--- src/rtl/chacha_pkg.sv ---
// Shared types and constants for the ChaCha sequencer and the quarter array.
// Read-address field positions are common to both sides of the read bus.
package chacha_pkg;

    typedef enum logic [2:0] {
        S_IDLE  = 3'd0,
        S_CLEAR = 3'd1,
        S_CALC  = 3'd2,
        S_SHIFT = 3'd3,
        S_ADDB  = 3'd4,
        S_OUT   = 3'd5,
        S_INC   = 3'd6
    } seq_state_e;

    localparam int CALC_CYCLES  = 4;
    localparam int SHIFT_CYCLES = 32;
    localparam int BLOCK_BYTES  = 64;

    localparam int ADDR_W        = 6;
    localparam int ADDR_FIELD_W  = 2;
    localparam int ADDR_BYTE_LSB = 0;
    localparam int ADDR_COL_LSB  = 2;
    localparam int ADDR_ROW_LSB  = 4;

    // word = row*4 + col, bytes little-endian inside a word
    function automatic logic [ADDR_W-1:0] addr_pack(
        input logic [ADDR_FIELD_W-1:0] row,
        input logic [ADDR_FIELD_W-1:0] col,
        input logic [ADDR_FIELD_W-1:0] byte_idx
    );
        logic [ADDR_W-1:0] a;
        a = '0;
        a[ADDR_ROW_LSB +: ADDR_FIELD_W]  = row;
        a[ADDR_COL_LSB +: ADDR_FIELD_W]  = col;
        a[ADDR_BYTE_LSB +: ADDR_FIELD_W] = byte_idx;
        return a;
    endfunction

endpackage

--- src/rtl/chacha_sequencer_if.sv ---
// Control, read-bus and keystream-stream signals between the sequencer and its surroundings.
// With CHACHA_XOR_EN defined the bundle also carries the plaintext byte pt_data.
interface chacha_sequencer_if;

    logic       start;
    logic       busy;
    logic       done;
    logic       calc;
    logic [1:0] step;
    logic       shift;
    logic       shift_dir;
    logic [4:0] shift_ctr;
    logic       add_back;
    logic       clear;
    logic       inc_ctr;
    logic [5:0] addr;
    logic [7:0] data_rd;
    logic       ks_valid;
    logic       ks_ready;
    logic [7:0] ks_data;
    logic       ks_last;
`ifdef CHACHA_XOR_EN
    logic [7:0] pt_data;
`endif

    modport master (
`ifdef CHACHA_XOR_EN
        input  pt_data,
`endif
        input  start, data_rd, ks_ready,
        output busy, done, calc, step, shift, shift_dir, shift_ctr,
        output add_back, clear, inc_ctr, addr, ks_valid, ks_data, ks_last
    );

    modport slave (
`ifdef CHACHA_XOR_EN
        output pt_data,
`endif
        output start, data_rd, ks_ready,
        input  busy, done, calc, step, shift, shift_dir, shift_ctr,
        input  add_back, clear, inc_ctr, addr, ks_valid, ks_data, ks_last
    );

endinterface

--- src/rtl/chacha_ks_port.sv ---
// Keystream output port: byte address counter, valid/ready handshake and ks_last.
// With CHACHA_XOR_EN defined the read byte is XORed with pt_data to emit ciphertext.
module chacha_ks_port
    import chacha_pkg::*;
(
    input  logic              clk,
    input  logic              rst,
    input  logic              en_i,
    input  logic [7:0]        data_rd_i,
    input  logic              ks_ready_i,
`ifdef CHACHA_XOR_EN
    input  logic [7:0]        pt_data_i,
`endif
    output logic [ADDR_W-1:0] addr_o,
    output logic              ks_valid_o,
    output logic [7:0]        ks_data_o,
    output logic              ks_last_o,
    output logic              last_acc_o
);

    logic [ADDR_W-1:0] addr_q, addr_d;
    logic              accept;
    logic [7:0]        byte_out;

    assign accept = en_i && ks_ready_i;

    // Counter is held at zero outside OUT so every block starts at byte 0.
    always_comb begin
        addr_d = addr_q;
        if (!en_i) begin
            addr_d = '0;
        end else if (accept) begin
            addr_d = addr_q + ADDR_W'(1);
        end
    end

    always_ff @(posedge clk) begin
        if (rst) begin
            addr_q <= '0;
        end else begin
            addr_q <= addr_d;
        end
    end

`ifdef CHACHA_XOR_EN
    assign byte_out = data_rd_i ^ pt_data_i;
`else
    assign byte_out = data_rd_i;
`endif

    assign addr_o     = en_i ? addr_pack(addr_q[ADDR_ROW_LSB +: ADDR_FIELD_W],
                                         addr_q[ADDR_COL_LSB +: ADDR_FIELD_W],
                                         addr_q[ADDR_BYTE_LSB +: ADDR_FIELD_W]) : '0;
    assign ks_valid_o = en_i;
    assign ks_data_o  = en_i ? byte_out : 8'h00;
    assign ks_last_o  = en_i && (addr_q == ADDR_W'(BLOCK_BYTES - 1));
    assign last_acc_o = accept && ks_last_o;

endmodule

--- src/rtl/chacha_sequencer.sv ---
// ChaCha block sequencer: CLEAR, ROUNDS x (CALC, SHIFT), ADDB, OUT, INC.
// Optional CHACHA_XOR_EN: keystream port XORs pt_data into the output bytes.
//
// state   | meaning
// IDLE    | waiting for start
// CLEAR   | reload working state from the initial state
// CALC    | quarter-round steps 0..3
// SHIFT   | 32-cycle inter-round word shuffle, direction = round parity
// ADDB    | add initial state back into working state
// OUT     | stream 64 keystream bytes over valid/ready
// INC     | bump block counter, pulse done
module chacha_sequencer
    import chacha_pkg::*;
#(
    parameter int ROUNDS = 20   // even, >= 2
) (
    input  logic               clk,
    input  logic               rst,
    chacha_sequencer_if.master bus
);

    localparam int RW = $clog2(ROUNDS);

    seq_state_e    state_q, state_d;
    logic [1:0]    step_q, step_d;
    logic [4:0]    shift_ctr_q, shift_ctr_d;
    logic [RW-1:0] round_q, round_d;

    logic clear_s, calc_s, shift_s, add_back_s, inc_ctr_s;
    logic out_en, out_last_acc;

    always_ff @(posedge clk) begin
        if (rst) begin
            state_q     <= S_IDLE;
            step_q      <= '0;
            shift_ctr_q <= '0;
            round_q     <= '0;
        end else begin
            state_q     <= state_d;
            step_q      <= step_d;
            shift_ctr_q <= shift_ctr_d;
            round_q     <= round_d;
        end
    end

    always_comb begin
        state_d     = state_q;
        step_d      = step_q;
        shift_ctr_d = shift_ctr_q;
        round_d     = round_q;
        clear_s     = 1'b0;
        calc_s      = 1'b0;
        shift_s     = 1'b0;
        add_back_s  = 1'b0;
        inc_ctr_s   = 1'b0;

        case (state_q)
            S_IDLE: begin
                if (bus.start) begin
                    state_d = S_CLEAR;
                end
            end
            S_CLEAR: begin
                clear_s = 1'b1;
                step_d  = '0;
                round_d = '0;
                state_d = S_CALC;
            end
            S_CALC: begin
                calc_s = 1'b1;
                if (step_q == 2'(CALC_CYCLES - 1)) begin
                    step_d      = '0;
                    shift_ctr_d = '0;
                    state_d     = S_SHIFT;
                end else begin
                    step_d = step_q + 2'd1;
                end
            end
            S_SHIFT: begin
                shift_s = 1'b1;
                if (shift_ctr_q == 5'(SHIFT_CYCLES - 1)) begin
                    shift_ctr_d = '0;
                    // The last round also shifts; its odd parity restores column order.
                    if (round_q == RW'(ROUNDS - 1)) begin
                        round_d = '0;
                        state_d = S_ADDB;
                    end else begin
                        round_d = round_q + RW'(1);
                        state_d = S_CALC;
                    end
                end else begin
                    shift_ctr_d = shift_ctr_q + 5'd1;
                end
            end
            S_ADDB: begin
                add_back_s = 1'b1;
                state_d    = S_OUT;
            end
            S_OUT: begin
                if (out_last_acc) begin
                    state_d = S_INC;
                end
            end
            S_INC: begin
                inc_ctr_s = 1'b1;
                state_d   = S_IDLE;
            end
            default: begin
                state_d = S_IDLE;
            end
        endcase
    end

    assign out_en = (state_q == S_OUT);

    chacha_ks_port u_ks_port (
        .clk        (clk),
        .rst        (rst),
        .en_i       (out_en),
        .data_rd_i  (bus.data_rd),
        .ks_ready_i (bus.ks_ready),
`ifdef CHACHA_XOR_EN
        .pt_data_i  (bus.pt_data),
`endif
        .addr_o     (bus.addr),
        .ks_valid_o (bus.ks_valid),
        .ks_data_o  (bus.ks_data),
        .ks_last_o  (bus.ks_last),
        .last_acc_o (out_last_acc)
    );

    assign bus.busy      = (state_q != S_IDLE);
    assign bus.done      = inc_ctr_s;
    assign bus.clear     = clear_s;
    assign bus.calc      = calc_s;
    assign bus.step      = calc_s ? step_q : 2'd0;
    assign bus.shift     = shift_s;
    assign bus.shift_dir = shift_s & round_q[0];
    assign bus.shift_ctr = shift_s ? shift_ctr_q : 5'd0;
    assign bus.add_back  = add_back_s;
    assign bus.inc_ctr   = inc_ctr_s;

endmodule

--- src/flat_wrapper.sv ---
// flat-port wrapper written by rule: the top's interface ports become plain ports
module chacha_sequencer_flat import chacha_pkg::*;
#(
    parameter int ROUNDS = 20                
)
  (clk, rst, bus_start, bus_data_rd, bus_ks_ready, bus_busy, bus_done, bus_calc, bus_step, bus_shift, bus_shift_dir, bus_shift_ctr, bus_add_back, bus_clear, bus_inc_ctr, bus_addr, bus_ks_valid, bus_ks_data, bus_ks_last);
  chacha_sequencer_if bus_i ();
  input  logic clk;
  input  logic rst;
  input wire logic [$bits(bus_i.start)-1:0] bus_start;
  input wire logic [$bits(bus_i.data_rd)-1:0] bus_data_rd;
  input wire logic [$bits(bus_i.ks_ready)-1:0] bus_ks_ready;
  output wire logic [$bits(bus_i.busy)-1:0] bus_busy;
  output wire logic [$bits(bus_i.done)-1:0] bus_done;
  output wire logic [$bits(bus_i.calc)-1:0] bus_calc;
  output wire logic [$bits(bus_i.step)-1:0] bus_step;
  output wire logic [$bits(bus_i.shift)-1:0] bus_shift;
  output wire logic [$bits(bus_i.shift_dir)-1:0] bus_shift_dir;
  output wire logic [$bits(bus_i.shift_ctr)-1:0] bus_shift_ctr;
  output wire logic [$bits(bus_i.add_back)-1:0] bus_add_back;
  output wire logic [$bits(bus_i.clear)-1:0] bus_clear;
  output wire logic [$bits(bus_i.inc_ctr)-1:0] bus_inc_ctr;
  output wire logic [$bits(bus_i.addr)-1:0] bus_addr;
  output wire logic [$bits(bus_i.ks_valid)-1:0] bus_ks_valid;
  output wire logic [$bits(bus_i.ks_data)-1:0] bus_ks_data;
  output wire logic [$bits(bus_i.ks_last)-1:0] bus_ks_last;
  assign bus_i.start = bus_start;
  assign bus_i.data_rd = bus_data_rd;
  assign bus_i.ks_ready = bus_ks_ready;
  assign bus_busy = bus_i.busy;
  assign bus_done = bus_i.done;
  assign bus_calc = bus_i.calc;
  assign bus_step = bus_i.step;
  assign bus_shift = bus_i.shift;
  assign bus_shift_dir = bus_i.shift_dir;
  assign bus_shift_ctr = bus_i.shift_ctr;
  assign bus_add_back = bus_i.add_back;
  assign bus_clear = bus_i.clear;
  assign bus_inc_ctr = bus_i.inc_ctr;
  assign bus_addr = bus_i.addr;
  assign bus_ks_valid = bus_i.ks_valid;
  assign bus_ks_data = bus_i.ks_data;
  assign bus_ks_last = bus_i.ks_last;
  chacha_sequencer #(.ROUNDS(ROUNDS)) u_core (.clk(clk), .rst(rst), .bus(bus_i));
endmodule
--- config.mk ---
export PLATFORM = asap7
export DESIGN_NAME = chacha_sequencer_flat
export DESIGN_NICKNAME = d
export VERILOG_FILES = /design/src/rtl/chacha_pkg.sv /design/src/rtl/chacha_sequencer_if.sv /design/src/rtl/chacha_ks_port.sv /design/src/rtl/chacha_sequencer.sv /design/src/flat_wrapper.sv
export SDC_FILE = /design/constraint.sdc
export NUM_CORES = 1
export LEC_CHECK = 0
export ABC_AREA = 1
export CORE_ASPECT_RATIO = 1.5
export CORE_MARGIN = 1.2
export CORE_UTILIZATION = 53
export CORNER = BC
export CTS_BUF_LIST = BUFx4_ASAP7_75t_R BUFx8_ASAP7_75t_R
export DETAILED_ROUTE_END_ITERATION = 8
export DONT_BUFFER_PORTS = 1
export GPL_TIMING_DRIVEN = 1
export PLACE_DENSITY = 0.73
export SYNTH_ARGS = -nofsm -noshare
export SYNTH_HDL_FRONTEND = slang
export SYNTH_HIERARCHICAL = 1
export SYNTH_MINIMUM_KEEP_SIZE = 0
export SYNTH_SLANG_ARGS = --single-unit
--- constraint.sdc ---
# times in ps, capacitances in fF
create_clock -name clk -period 300 [get_ports clk]
set_clock_uncertainty 10 [all_clocks]
set_input_delay 30 -clock clk [delete_from_list [all_inputs] [get_ports clk]]
set_output_delay 30 -clock clk [all_outputs]
set_load 0.5 [all_outputs]
--- asap7_excerpts/config.mk ---
# Excerpt of asap7/config.mk
# A value set with ?= is a default, which the design's own settings replace.
export DONT_USE_CELLS          = *x1p*_ASAP7* *xp*_ASAP7*
export DONT_USE_CELLS          += SDF* ICG*
export MIN_ROUTING_LAYER       ?= M2
export MIN_CLK_ROUTING_LAYER   ?= M4
export MAX_ROUTING_LAYER       ?= M7
--- asap7_excerpts/tech.lef ---
# Excerpt of asap7/lef/asap7_tech_1x_201209.lef
LAYER M1
  TYPE ROUTING ;
  DIRECTION VERTICAL ;
  PITCH 0.036 ;
  WIDTH 0.018 ;
END M1
LAYER M2
  TYPE ROUTING ;
  DIRECTION HORIZONTAL ;
  WIDTH 0.018 ;
  PITCH 0.045 0.036 ;
END M2
LAYER M3
  TYPE ROUTING ;
  DIRECTION VERTICAL ;
  PITCH 0.036 ;
  WIDTH 0.018 ;
END M3
LAYER M4
  TYPE ROUTING ;
  DIRECTION HORIZONTAL ;
  PITCH 0.048 ;
  WIDTH 0.024 ;
END M4
LAYER M5
  TYPE ROUTING ;
  DIRECTION VERTICAL ;
  PITCH 0.048 ;
  WIDTH 0.024 ;
END M5
LAYER M6
  TYPE ROUTING ;
  DIRECTION HORIZONTAL ;
  PITCH 0.064 ;
  WIDTH 0.032 ;
END M6
LAYER M7
  TYPE ROUTING ;
  DIRECTION VERTICAL ;
  PITCH 0.064 ;
  WIDTH 0.032 ;
  TYPE ROUTING ;
  DIRECTION VERTICAL ;
END M7
# Excerpt of asap7/lef/asap7sc7p5t_28_R_1x_220121a.lef
SITE asap7sc7p5t
  CLASS CORE ;
  SIZE 0.054 BY 0.270 ;
END asap7sc7p5t
--- asap7_excerpts/setRC.tcl ---
# Excerpt of asap7/setRC.tcl
# kohm/um and fF/um, for estimates until the routed wires are extracted.
set_layer_rc -layer M2 -resistance 4.62311E-02 -capacitance 1.84542E-01
set_layer_rc -layer M3 -resistance 3.63251E-02 -capacitance 1.53955E-01
set_layer_rc -layer M4 -resistance 2.03083E-02 -capacitance 1.89434E-01
set_layer_rc -layer M5 -resistance 1.93005E-02 -capacitance 1.71593E-01
set_layer_rc -layer M6 -resistance 1.18619E-02 -capacitance 1.76146E-01
set_layer_rc -layer M7 -resistance 1.25311E-02 -capacitance 1.47030E-01
set_wire_rc -signal -resistance 3.23151E-02 -capacitance 1.73323E-01
set_wire_rc -clock -resistance 5.13971E-02 -capacitance 1.44549E-01
--- asap7_excerpts/cells.lib ---
/* Excerpt of the cell library that the flow read, with its values unchanged. Cells: for some kinds
   of gate, the type with the most total area after synthesis of run 1. Some cells of the worst
   setup path after synthesis of run 1 are included. Some of that path's arcs have their delay
   table, with only the index points near the path's slews and loads. Further tables are examples,
   with their first few index points only. Units and nominal conditions, the same in each file, are
   given once. Other cells, attributes and tables are omitted. */
/* asap7/lib/NLDM/asap7sc7p5t_AO_RVT_FF_nldm_211120.lib.gz */
library (asap7sc7p5t_AO_RVT_FF_nldm_211120) {
  delay_model : table_lookup;
  capacitive_load_unit (1,ff);
  leakage_power_unit : "1pW";
  time_unit : "1ps";
  voltage_unit : "1V";
  input_threshold_pct_fall : 50;
  input_threshold_pct_rise : 50;
  nom_temperature : 0;
  nom_voltage : 0.77;
  output_threshold_pct_fall : 50;
  output_threshold_pct_rise : 50;
  slew_lower_threshold_pct_fall : 10;
  slew_lower_threshold_pct_rise : 10;
  slew_upper_threshold_pct_fall : 90;
  slew_upper_threshold_pct_rise : 90;
  operating_conditions (PVT_0P77V_0C) {
    process : 1;
    temperature : 0;
    voltage : 0.77;
  }
  cell (AOI21x1_ASAP7_75t_R) {
    area : 0.11664;
    leakage_power () {
      value : 80.7926;
    }
    pin (Y) {
      direction : output;
      function : "(!A1 * !B) + (!A2 * !B)";
    }
    pin (A1) {
      direction : input;
      capacitance : 1.23979;
    }
    pin (A2) {
      direction : input;
      capacitance : 1.08977;
    }
    pin (B) {
      direction : input;
      capacitance : 1.24162;
    }
  }
}
/* asap7/lib/NLDM/asap7sc7p5t_INVBUF_RVT_FF_nldm_220122.lib.gz */
library (asap7sc7p5t_INVBUF_RVT_FF_nldm_211120) {
  lu_table_template (delay_template_7x7_x1) {
    variable_1 : input_net_transition;
    variable_2 : total_output_net_capacitance;
  }
  cell (BUFx6f_ASAP7_75t_R) {
    area : 0.1458;
    pin (Y) {
      direction : output;
      function : "A";
      timing () {
        related_pin : "A";
        timing_sense : positive_unate;
        timing_type : combinational;
        cell_fall (delay_template_7x7_x1) {
          index_1 ("20, 40");
          index_2 ("5.76, 11.52");
          values ( \
            "18.0847, 20.795", \
            "22.59, 25.426" \
          );
        }
      }
    }
    pin (A) {
      direction : input;
      capacitance : 1.33316;
    }
  }
  cell (INVx4_ASAP7_75t_R) {
    area : 0.08748;
    pin (Y) {
      direction : output;
      function : "!A";
      timing () {
        related_pin : "A";
        timing_sense : negative_unate;
        timing_type : combinational;
        cell_fall (delay_template_7x7_x1) {
          index_1 ("40, 80");
          index_2 ("2.88, 5.76");
          values ( \
            "8.92144, 12.7233", \
            "11.0377, 16.0549" \
          );
        }
      }
    }
    pin (A) {
      direction : input;
      capacitance : 2.5933;
    }
  }
}
/* asap7/lib/NLDM/asap7sc7p5t_SIMPLE_RVT_FF_nldm_211120.lib.gz */
library (asap7sc7p5t_SIMPLE_RVT_FF_nldm_250407) {
  lu_table_template (delay_template_7x7) {
    variable_1 : input_net_transition;
    variable_2 : total_output_net_capacitance;
  }
  cell (NAND2x1_ASAP7_75t_R) {
    area : 0.08748;
    cell_leakage_power : 73.0228;
    leakage_power () {
      value : 73.0228;
    }
    pin (Y) {
      direction : output;
      function : "(!A) + (!B)";
      timing () {
        related_pin : "A";
        timing_sense : negative_unate;
        timing_type : combinational;
        cell_rise (delay_template_7x7) {
          index_1 ("5, 10, 20, 40");
          index_2 ("1.44, 2.88, 5.76");
          values ( \
            "9.7572, 13.6493, 21.2951", \
            "11.4082, 15.3268, 23.0008", \
            "14.6909, 18.764, 26.4519", \
            "19.5726, 24.8797, 33.49" \
          );
        }
      }
    }
    pin (A) {
      direction : input;
      capacitance : 1.07898;
    }
    pin (B) {
      direction : input;
      capacitance : 1.08055;
    }
  }
  cell (NOR2x1_ASAP7_75t_R) {
    area : 0.08748;
    cell_leakage_power : 45.8729;
    leakage_power () {
      value : 45.8729;
    }
    pin (Y) {
      direction : output;
      function : "(!A * !B)";
    }
    pin (A) {
      direction : input;
      capacitance : 1.08944;
    }
    pin (B) {
      direction : input;
      capacitance : 1.10419;
    }
  }
  cell (NOR3x1_ASAP7_75t_R) {
    area : 0.16038;
    pin (Y) {
      direction : output;
      function : "(!A * !B * !C)";
      timing () {
        related_pin : "C";
        timing_sense : negative_unate;
        timing_type : combinational;
        cell_rise (delay_template_7x7) {
          index_1 ("5, 10, 20, 40");
          index_2 ("1.44, 2.88");
          values ( \
            "10.6374, 14.4252", \
            "11.7959, 15.6002", \
            "13.5106, 17.5203", \
            "15.7221, 20.1755" \
          );
        }
      }
    }
    pin (A) {
      direction : input;
      capacitance : 1.43523;
    }
    pin (B) {
      direction : input;
      capacitance : 1.39649;
    }
    pin (C) {
      direction : input;
      capacitance : 1.3572;
    }
  }
}
/* asap7/lib/NLDM/asap7sc7p5t_SEQ_RVT_FF_nldm_220123.lib */
library (asap7sc7p5t_SEQ_RVT_FF_nldm_220123) {
  lu_table_template (delay_template_7x7) {
    variable_1 : input_net_transition;
    variable_2 : total_output_net_capacitance;
  }
  power_lut_template (passive_power_template_7x1) {
    variable_1 : input_transition_time;
  }
  cell (DFFHQNx1_ASAP7_75t_R) {
    area : 0.2916;
    leakage_power () {
      value : 150.698;
    }
    pin (QN) {
      direction : output;
      function : "IQN";
      timing () {
        related_pin : "CLK";
        timing_sense : non_unate;
        timing_type : rising_edge;
        cell_rise (delay_template_7x7) {
          index_1 ("5, 10, 20");
          index_2 ("2.88, 5.76");
          values ( \
            "42.5329, 51.6495", \
            "44.0722, 53.2093", \
            "46.6707, 55.7888" \
          );
        }
      }
    }
    pin (CLK) {
      direction : input;
      capacitance : 0.52201;
      internal_power () {
        when : "(!D * !QN)";
        fall_power (passive_power_template_7x1) {
          index_1 ("5, 10, 20");
          values ( \
            "0.729938, 0.724046, 0.718802" \
          );
        }
      }
    }
    pin (D) {
      direction : input;
      capacitance : 0.62135;
    }
    ff (IQN,IQNN) {
      clocked_on : "CLK";
      next_state : "!D";
    }
  }
}
# Use of the excerpt's cells after synthesis of run 1
# cell n area_um2
set synth_cells_by_type {}
lappend synth_cells_by_type {DFFHQNx1 21 6.124}
lappend synth_cells_by_type {NOR2x1 31 2.712}
lappend synth_cells_by_type {NAND2x1 28 2.449}
lappend synth_cells_by_type {AOI21x1 14 1.633}
lappend synth_cells_by_type {NOR3x1 5 0.802}
lappend synth_cells_by_type {BUFx6f 2 0.292}
lappend synth_cells_by_type {INVx4 2 0.175}
lappend synth_cells_by_type {{types not in the excerpt (17)} 91 8.413}
lappend synth_cells_by_type {{all cells} 194 22.599}

# Slew, load and delay along the worst setup path after synthesis of run 1
# No wires, ideal clock.
dict set report synth_path_start {
  path_type {register to register}
  launch_clk_at_ps 0.0
}
# cell arc edges input_transition_ps load_cap_fF arc_delay_ps t_out_ps
set synth_arcs {}
lappend synth_arcs {DFFHQNx1 {CLK -> QN} {rise -> rise} 0.0 5.63 49.7 49.7}
lappend synth_arcs {INVx4 {A -> Y} {rise -> fall} 41.3 5.05 11.9 61.6}
lappend synth_arcs {NAND2x1 {B -> Y} {fall -> rise} 15.0 3.59 17.5 79.0}
lappend synth_arcs {NOR2x1 {B -> Y} {rise -> fall} 26.8 4.31 20.8 99.8}
lappend synth_arcs {BUFx6f {A -> Y} {fall -> fall} 32.5 6.61 21.3 121.1}
lappend synth_arcs {NAND2x1 {A -> Y} {fall -> rise} 9.9 1.79 12.3 133.4}
lappend synth_arcs {NOR2x1 {B -> Y} {rise -> fall} 16.2 1.05 9.2 142.7}
lappend synth_arcs {NAND2x1 {A -> Y} {fall -> rise} 15.1 2.87 17.0 159.7}
lappend synth_arcs {NOR2x1 {B -> Y} {rise -> fall} 23.2 2.04 13.8 173.5}
lappend synth_arcs {NOR3x1 {C -> Y} {fall -> rise} 17.2 2.54 16.0 189.5}
lappend synth_arcs {NOR2x1 {B -> Y} {rise -> fall} 25.4 1.08 10.8 200.4}
lappend synth_arcs {NAND2x1 {B -> Y} {fall -> rise} 14.2 2.18 13.3 213.6}
lappend synth_arcs {NOR2x1 {B -> Y} {rise -> fall} 18.6 1.24 10.4 224.0}
lappend synth_arcs {AOI21x1 {A1 -> Y} {fall -> rise} 14.1 0.62 8.3 232.4}
dict set report synth_capture {
  arrival_ps 232.4
  required_time_ps 275.0
  setup_slack_ps 42.6
}

==> metrics.txt, run 1 <==
GR Util All Layers=0.06549; layout cell share with drive strength beyond 1=0.2677; largest net degree at the start of global routing=13; Ports=43; commonest non-fill, non-tap cell in the layout=NOR2x1; pwr dens=~13000 nW/um^2; DRC=0; DR iter-0 viols=21; Avg WL per Cell=about 1.6 um; largest cells by area after synthesis=DFFHQNx1, NOR2x1, NAND2x1; DRT antenna net count=0; multi-input logic area=around 14 sq um; period utilisation layout=0.8188; clock buffer count from CTS=3; Syn Nets=roughly 210; Syn. warnings=34; Detailed Place HPWL=roughly 340 um; Seq/Total Area, Yosys=0.2710; leakage=about 0.014 uW; Reg clk slew, reported paths=20 ps; Clock Power Share=0.191; Syn-to-layout area delta=8.580%; die area=roughly 80 sq um; sequential share of power=0.407; first-pass GRT wire length=684 um; total internal power=~190 uW; XOR/XNOR Fraction of Synth Area=0.02129; gp weighted congestion=0.4906; initial core utilization=0.5510; crit start category=register; pre-CTS WS=55.83 ps; NumNets Final=211; f_max=4071 MHz; Die Y=between 10 and 15 um; Post-CTS Setup Bufs=0; simple-gate share of the synthesized area=0.4348; clock sink count=21; area share of the largest cell type after synthesis=0.2710; vias=1470; main combinational cell family by area after synthesis=simple AND/OR/NAND/NOR gates; Setup-failing EPs final=0; vias in the first global route=1559; core area=41.01 sq um; final WL=~400 um; Tightest Pin Transition=about 57 ps; CTS H-Tree Depth=1; Adder-Cell Fraction of Synth Area=0; setup ws final=between 50 and 60 ps; register area=6.124 sq um; cell count after synthesis=approximately 190; GRT Residual Overflow=0; switching portion of total power=0.4174; crit path max fanout=4; FF+latch count, synth=21; TritonCTS clock tree=done; Max Cap Viol=0; Worst-Skew Late Latency=roughly 41 ps; Compound-Gate Fraction of Synth Area=0.1800; Final min period=245.7 ps; max-slew violation count=0; post-synth cell types=24; Resized cells post-CTS=0; Via density=roughly 5.7; RSZ-0062 raised after global routing=false; Filler Cell Count=~250; Antenna diodes=0; Comb pwr share=0.402; sw power=133.7 uW; CP Capture Type=register; Critical Path RT=~320 ps; maximum VDD drop=around 4700 uV; Mapped Area=~23 sq um; Slew headroom=0.8210; Post-Route Setup TNS=0 ps; Worst EP arrival=roughly 260 ps; post-layout util=0.5983; outcome=finished, final reports clean; HP Class=in2reg; hold slack=0.7858 ps; PortBufs=0; clk root buf=BUFx4; most frequent cells in the layout=NOR2x1, NAND2x1, INVx1; Die W=between 7 and 8 um; worst-case clock buffer depth=2; drt pass-1 iters=2; final hold violations=0; crit path kind=reg2reg; Rows=29; post-synth top area cell=DFFHQNx1; Synth Area per Inst=around 0.12 sq um
## through the flow
step           instance area, sq um  std cells  total power [uW]
2_1_floorplan                 22.60        194             253.1
3_3_place_gp                  23.95        249             259.8
3_5_place_dp                  23.95        249             261.5
4_1_cts                       24.54        256             321.9
5_1_grt                       24.54        256             330.6
6_report                      24.54        256             320.3
## final timing paths
path	end	start	depth (start not counted)	slack [ps]
worst max-delay path	u_core/state_q[0]$_SDFFE_PP0P_	u_core/state_q[2]$_SDFFE_PP0P_	12	54
worst min-delay path	u_core/shift_ctr_q[0]$_SDFFE_PP0P_	rst	2	0.8
worst max register to register	u_core/state_q[0]$_SDFFE_PP0P_	u_core/state_q[2]$_SDFFE_PP0P_	12	54
worst min register to register	u_core/u_ks_port/addr_q[3]$_SDFFE_PP0P_	u_core/u_ks_port/addr_q[3]$_SDFFE_PP0P_	1	31
## routing by layer
metal	part of all wire	global-route usage	vias up	wire [um]
M2	0.31	0.1195	759	127
M3	0.55	0.1432	77	221
M7	0	0	-	0
M1	-	-	605	-
M4	0.077	0.02231	29	31
M5	0.059	0.03050	0	24
M6	0	0	0	0
## what timing repair did
item / in CTS / in global routing
setup endpoints to repair: 0 / 0
endpoints found under the hold margin: 16 / 0
hold buffers: 3 / 0
## power groups by stage
stage,logic (uW),clock network (uW),registers (uW)
4_1_cts,130,61.8,130
3_5_place_dp,127,0,134
6_report,129,61.2,130
5_1_grt,135,64.5,131
3_3_place_gp,126,0,134
2_1_floorplan,120,0,133
## logic make-up (layout without fill, tap and decap cells)
logic type | count (synthesis) | after routing
AO/OA/AOI/OAI | 37 | 37
buffers and inverters | 35 | 39
XOR/XNOR | 3 | 3
AND/OR/NAND/NOR | 98 | 98
flip-flops | 21 | 21
## area by class of cell
cell class / count / area share
Multi-Input combinational cell: 138 / 0.5859
Sequential cell: 21 / 0.2496
Tap cell: 58 / 0.06892
Inverter: 30 / 0.06477
Timing Repair Buffer: 5 / 0.01604
Clock buffer: 3 / 0.01248
Clock inverter: 1 / 0.002377
## worst max-delay path, stage by stage, from the launching register on
cell	delay (ps)
DFFHQNx1	56
INVx4	12
NAND2x1	18
NOR2x1	14
NAND2x1	17
NOR2x1	10
NAND2x1	18
NOR2x1	14
NOR3x1	17
NOR2x1	11
NAND2x1	14
OAI21x1	10
AOI21x1	9
## synthesized netlist by cell type
library cell,number
DFFHQNx1,21
INVx8,1
NAND2x2,3
BUFx2,3
NOR3x1,5
INVx2,1
BUFx6f,2
INVx4,2
XOR2x2,2
XNOR2x2,1
NAND3x1,5
OAI21x1,9
OR2x2,1
OA21x2,11
AND2x4,1
AND2x2,15
INVx6,1
NOR2x1,31
INVx1,25
AO21x1,3
AND3x1,4
AOI21x1,14
NAND2x1,28
NOR2x2,5
## registers in the layout (all words and copies together) (netlist names)
signal,cells
u_core/shift_ctr_q,5
u_core/state_q,3
u_core/u_ks_port/addr_q,6
u_core/step_q,2
u_core/round_q,5
No activity file was read; power rests on OpenSTA's default activity.
==> inputs of run 2 (changes only) <==
Settings changed: PLACE_DENSITY 0.73 to 0.75.
Clock period 300 ps to 204 ps, I/O delays scaled along.
==> run 2 against run 1 <==
Compared with the run above: the flow now finishes with violations (negative setup slack); clock power grew 46%; sequential power up 45%; routed wire length increased by 15%; design area grew 17%; highest routed layer unchanged; power grew 59%; largest cell class unchanged; worst setup slack worse by 56 ps; sequential share of layout area is 3.5 points lower; non-clock buffer count up 45; utilization grew 10 points; critical path depth did not move; global-route usage is 0.62 points higher.
==> metrics.txt, run 2 (synthesis gave the netlist of run 1 again) <==
Crit-path slowest cell=DFFHQNx2; f_max=about 4900 MHz; core area=between 40 and 50 sq um; Rows=29; gp weighted congestion=approximately 0.46; Via density=approximately 5.6; initial core utilization=0.5510; CP Capture Type=register; largest net degree at the start of global routing=13; CP Cell Sequence=INVx4, NAND2x2, NOR2x2, NAND2x2, NOR2x1, NAND2x1, NOR2x1, NOR3x1, NOR2x1, NAND2x1, NOR2x1, AOI21x1; first-pass GRT wire length=752 um; max-slew violation count=0; DRT antenna net count=0; Reg2Reg Launch Point=u_core/state_q[2]$_SDFFE_PP0P_; DR iter-0 viols=12; Reg clk slew, reported paths=18 ps; crit start category=register; Detailed Place HPWL=between 300 and 400 um; clock buffer count from CTS=3; Max Cap Viol=0; maximum VDD drop=~6600 uV; CP top delay family=simple AND/OR/NAND/NOR gates; clock sink count=21; WHS Path Cells=3; Post-Place Cells=about 270; layout cell share with drive strength beyond 1=0.4321; reg-to-reg setup timing slack=-1 ps; leakage=0.02007 uW; PortBufs=0; Antenna diodes=0; period utilisation layout=1.007; GRT Residual Overflow=0; Worst EP arrival=228 ps; vias in the first global route=around 1700; RSZ-0062 raised after global routing=true; Final min period=~200 ps; Syn-to-layout area delta=26.84%; die area=80.38 sq um; fin cells=between 300 and 400; commonest non-fill, non-tap cell in the layout=NOR2x1; Die W=just under 8 um; NumNets Final=256; max reg flops=6; HP Start=rst; Ports=43; DRC=0; most frequent cells in the layout=NOR2x1, NAND2x1, BUFx2, INVx1, BUFx3; Tightest Pin Transition=~41 ps; Critical Path RT=227 ps; TritonCTS clock tree=done; Avg WL per Cell=approximately 1.5 um; failing checks=negative setup slack; clk root buf=BUFx4; reg2reg path depth=12; Regs by FF count=u_core/u_ks_port/addr_q x6, u_core/round_q x5, u_core/shift_ctr_q x5; GR Util All Layers=0.07173; vias=between 1500 and 2000; Area after DPL=~26 sq um; outcome=finished with violations; drt pass-1 iters=2; Slew headroom=0.8705; Tot Pwr=roughly 510 uW; Biggest register=u_core/u_ks_port/addr_q; pwr dens=roughly 18000 nW/um^2; max incr delay on CP=48 ps; CTS H-Tree Depth=1; crit path max fanout=3; Crit path buffers/inverters=1; Worst-Skew Late Latency=between 30 and 40 ps; HP Class=in2reg; finished layout cell area=28.66 sq um; crit path kind=reg2reg; CP most frequent cell=NOR2x1; final hold violations=0; Die Y=just over 10 um; Endpoint, Worst Hold=u_core/round_q[4]$_SDFFE_PP0P_; Setup-failing EPs final=2; reg-to-reg endpoint=u_core/state_q[1]$_SDFFE_PP0P_; setup ws final=-1.396 ps; worst-case clock buffer depth=2; final WL=between 400 and 500 um
-- run 2: stage by stage --
step	TNS (ps)	hold slack, ps	utilization	worst slack (ps)
CTS	-0.7340	0.5413	0.6833	-0.4041
finish	-2.735	0.2397	0.6989	-1.396
floorplan	-91.33	17.20	-	-33.73
global placement	0	8.132	0.6253	2.243
detailed placement	-1.264	7.958	0.6253	-0.8840
global route	-54.60	1.301	0.6989	-11.83
-- run 2: what timing repair did --
item                       CTS  global route
setup buffers                1             6
pin swaps                    3             2
resized for setup            6             5
gates cloned                 1             0
setup endpoints to repair   10            18
hold endpoints to repair    21             0
hold buffers                23             0
-- run 2: worst max-delay path by stage --
stage	from	end	slack (ps)	cells after the start
global placement	u_core/state_q[2]$_SDFFE_PP0P_	u_core/state_q[1]$_SDFFE_PP0P_	2	12
finish	u_core/state_q[2]$_SDFFE_PP0P_	u_core/state_q[1]$_SDFFE_PP0P_	-1	12
CTS	u_core/state_q[2]$_SDFFE_PP0P_	u_core/state_q[1]$_SDFFE_PP0P_	-0.4	12
floorplan	u_core/state_q[2]$_SDFFE_PP0P_	u_core/state_q[1]$_SDFFE_PP0P_	-34	13
detailed placement	u_core/state_q[2]$_SDFFE_PP0P_	u_core/state_q[1]$_SDFFE_PP0P_	-0.9	12
global route	u_core/state_q[2]$_SDFFE_PP0P_	u_core/state_q[1]$_SDFFE_PP0P_	-12	12
-- run 2: final cells by class --
class / count / area (sq um)
Clock buffer: 3 / 0.3062
Clock inverter: 1 / 0.05832
Fill cell: 223 / 12.35
Inverter: 30 / 1.648
Multi-Input combinational cell: 138 / 14.61
Sequential cell: 21 / 6.153
Tap cell: 58 / 1.691
Timing Repair Buffer: 50 / 4.199
-- run 2: report_power, final --
part	leakage, uW	switching, uW	total (uW)	internal [uW]
clock network	0.000261	52.3	89.4	37.1
logic	0.0163	141	231	90.3
registers	0.00354	12.8	189	177
-- run 2: metal layers --
metal	vias up	wire, um	GRT usage
M2	898	141	0.1245
M1	695	-	-
M5	0	13	0.01779
M7	-	0	0
M4	19	38	0.02076
M3	84	271	0.1764
M6	0	0	0
-- run 2: worst register-to-register path: cells and delay by family, from the launching register on --
family | cells | stage delay, ps
buf+inv | 1 | 7
simple gates | 10 | 125
compound gates | 1 | 9
flops | 1 | 48
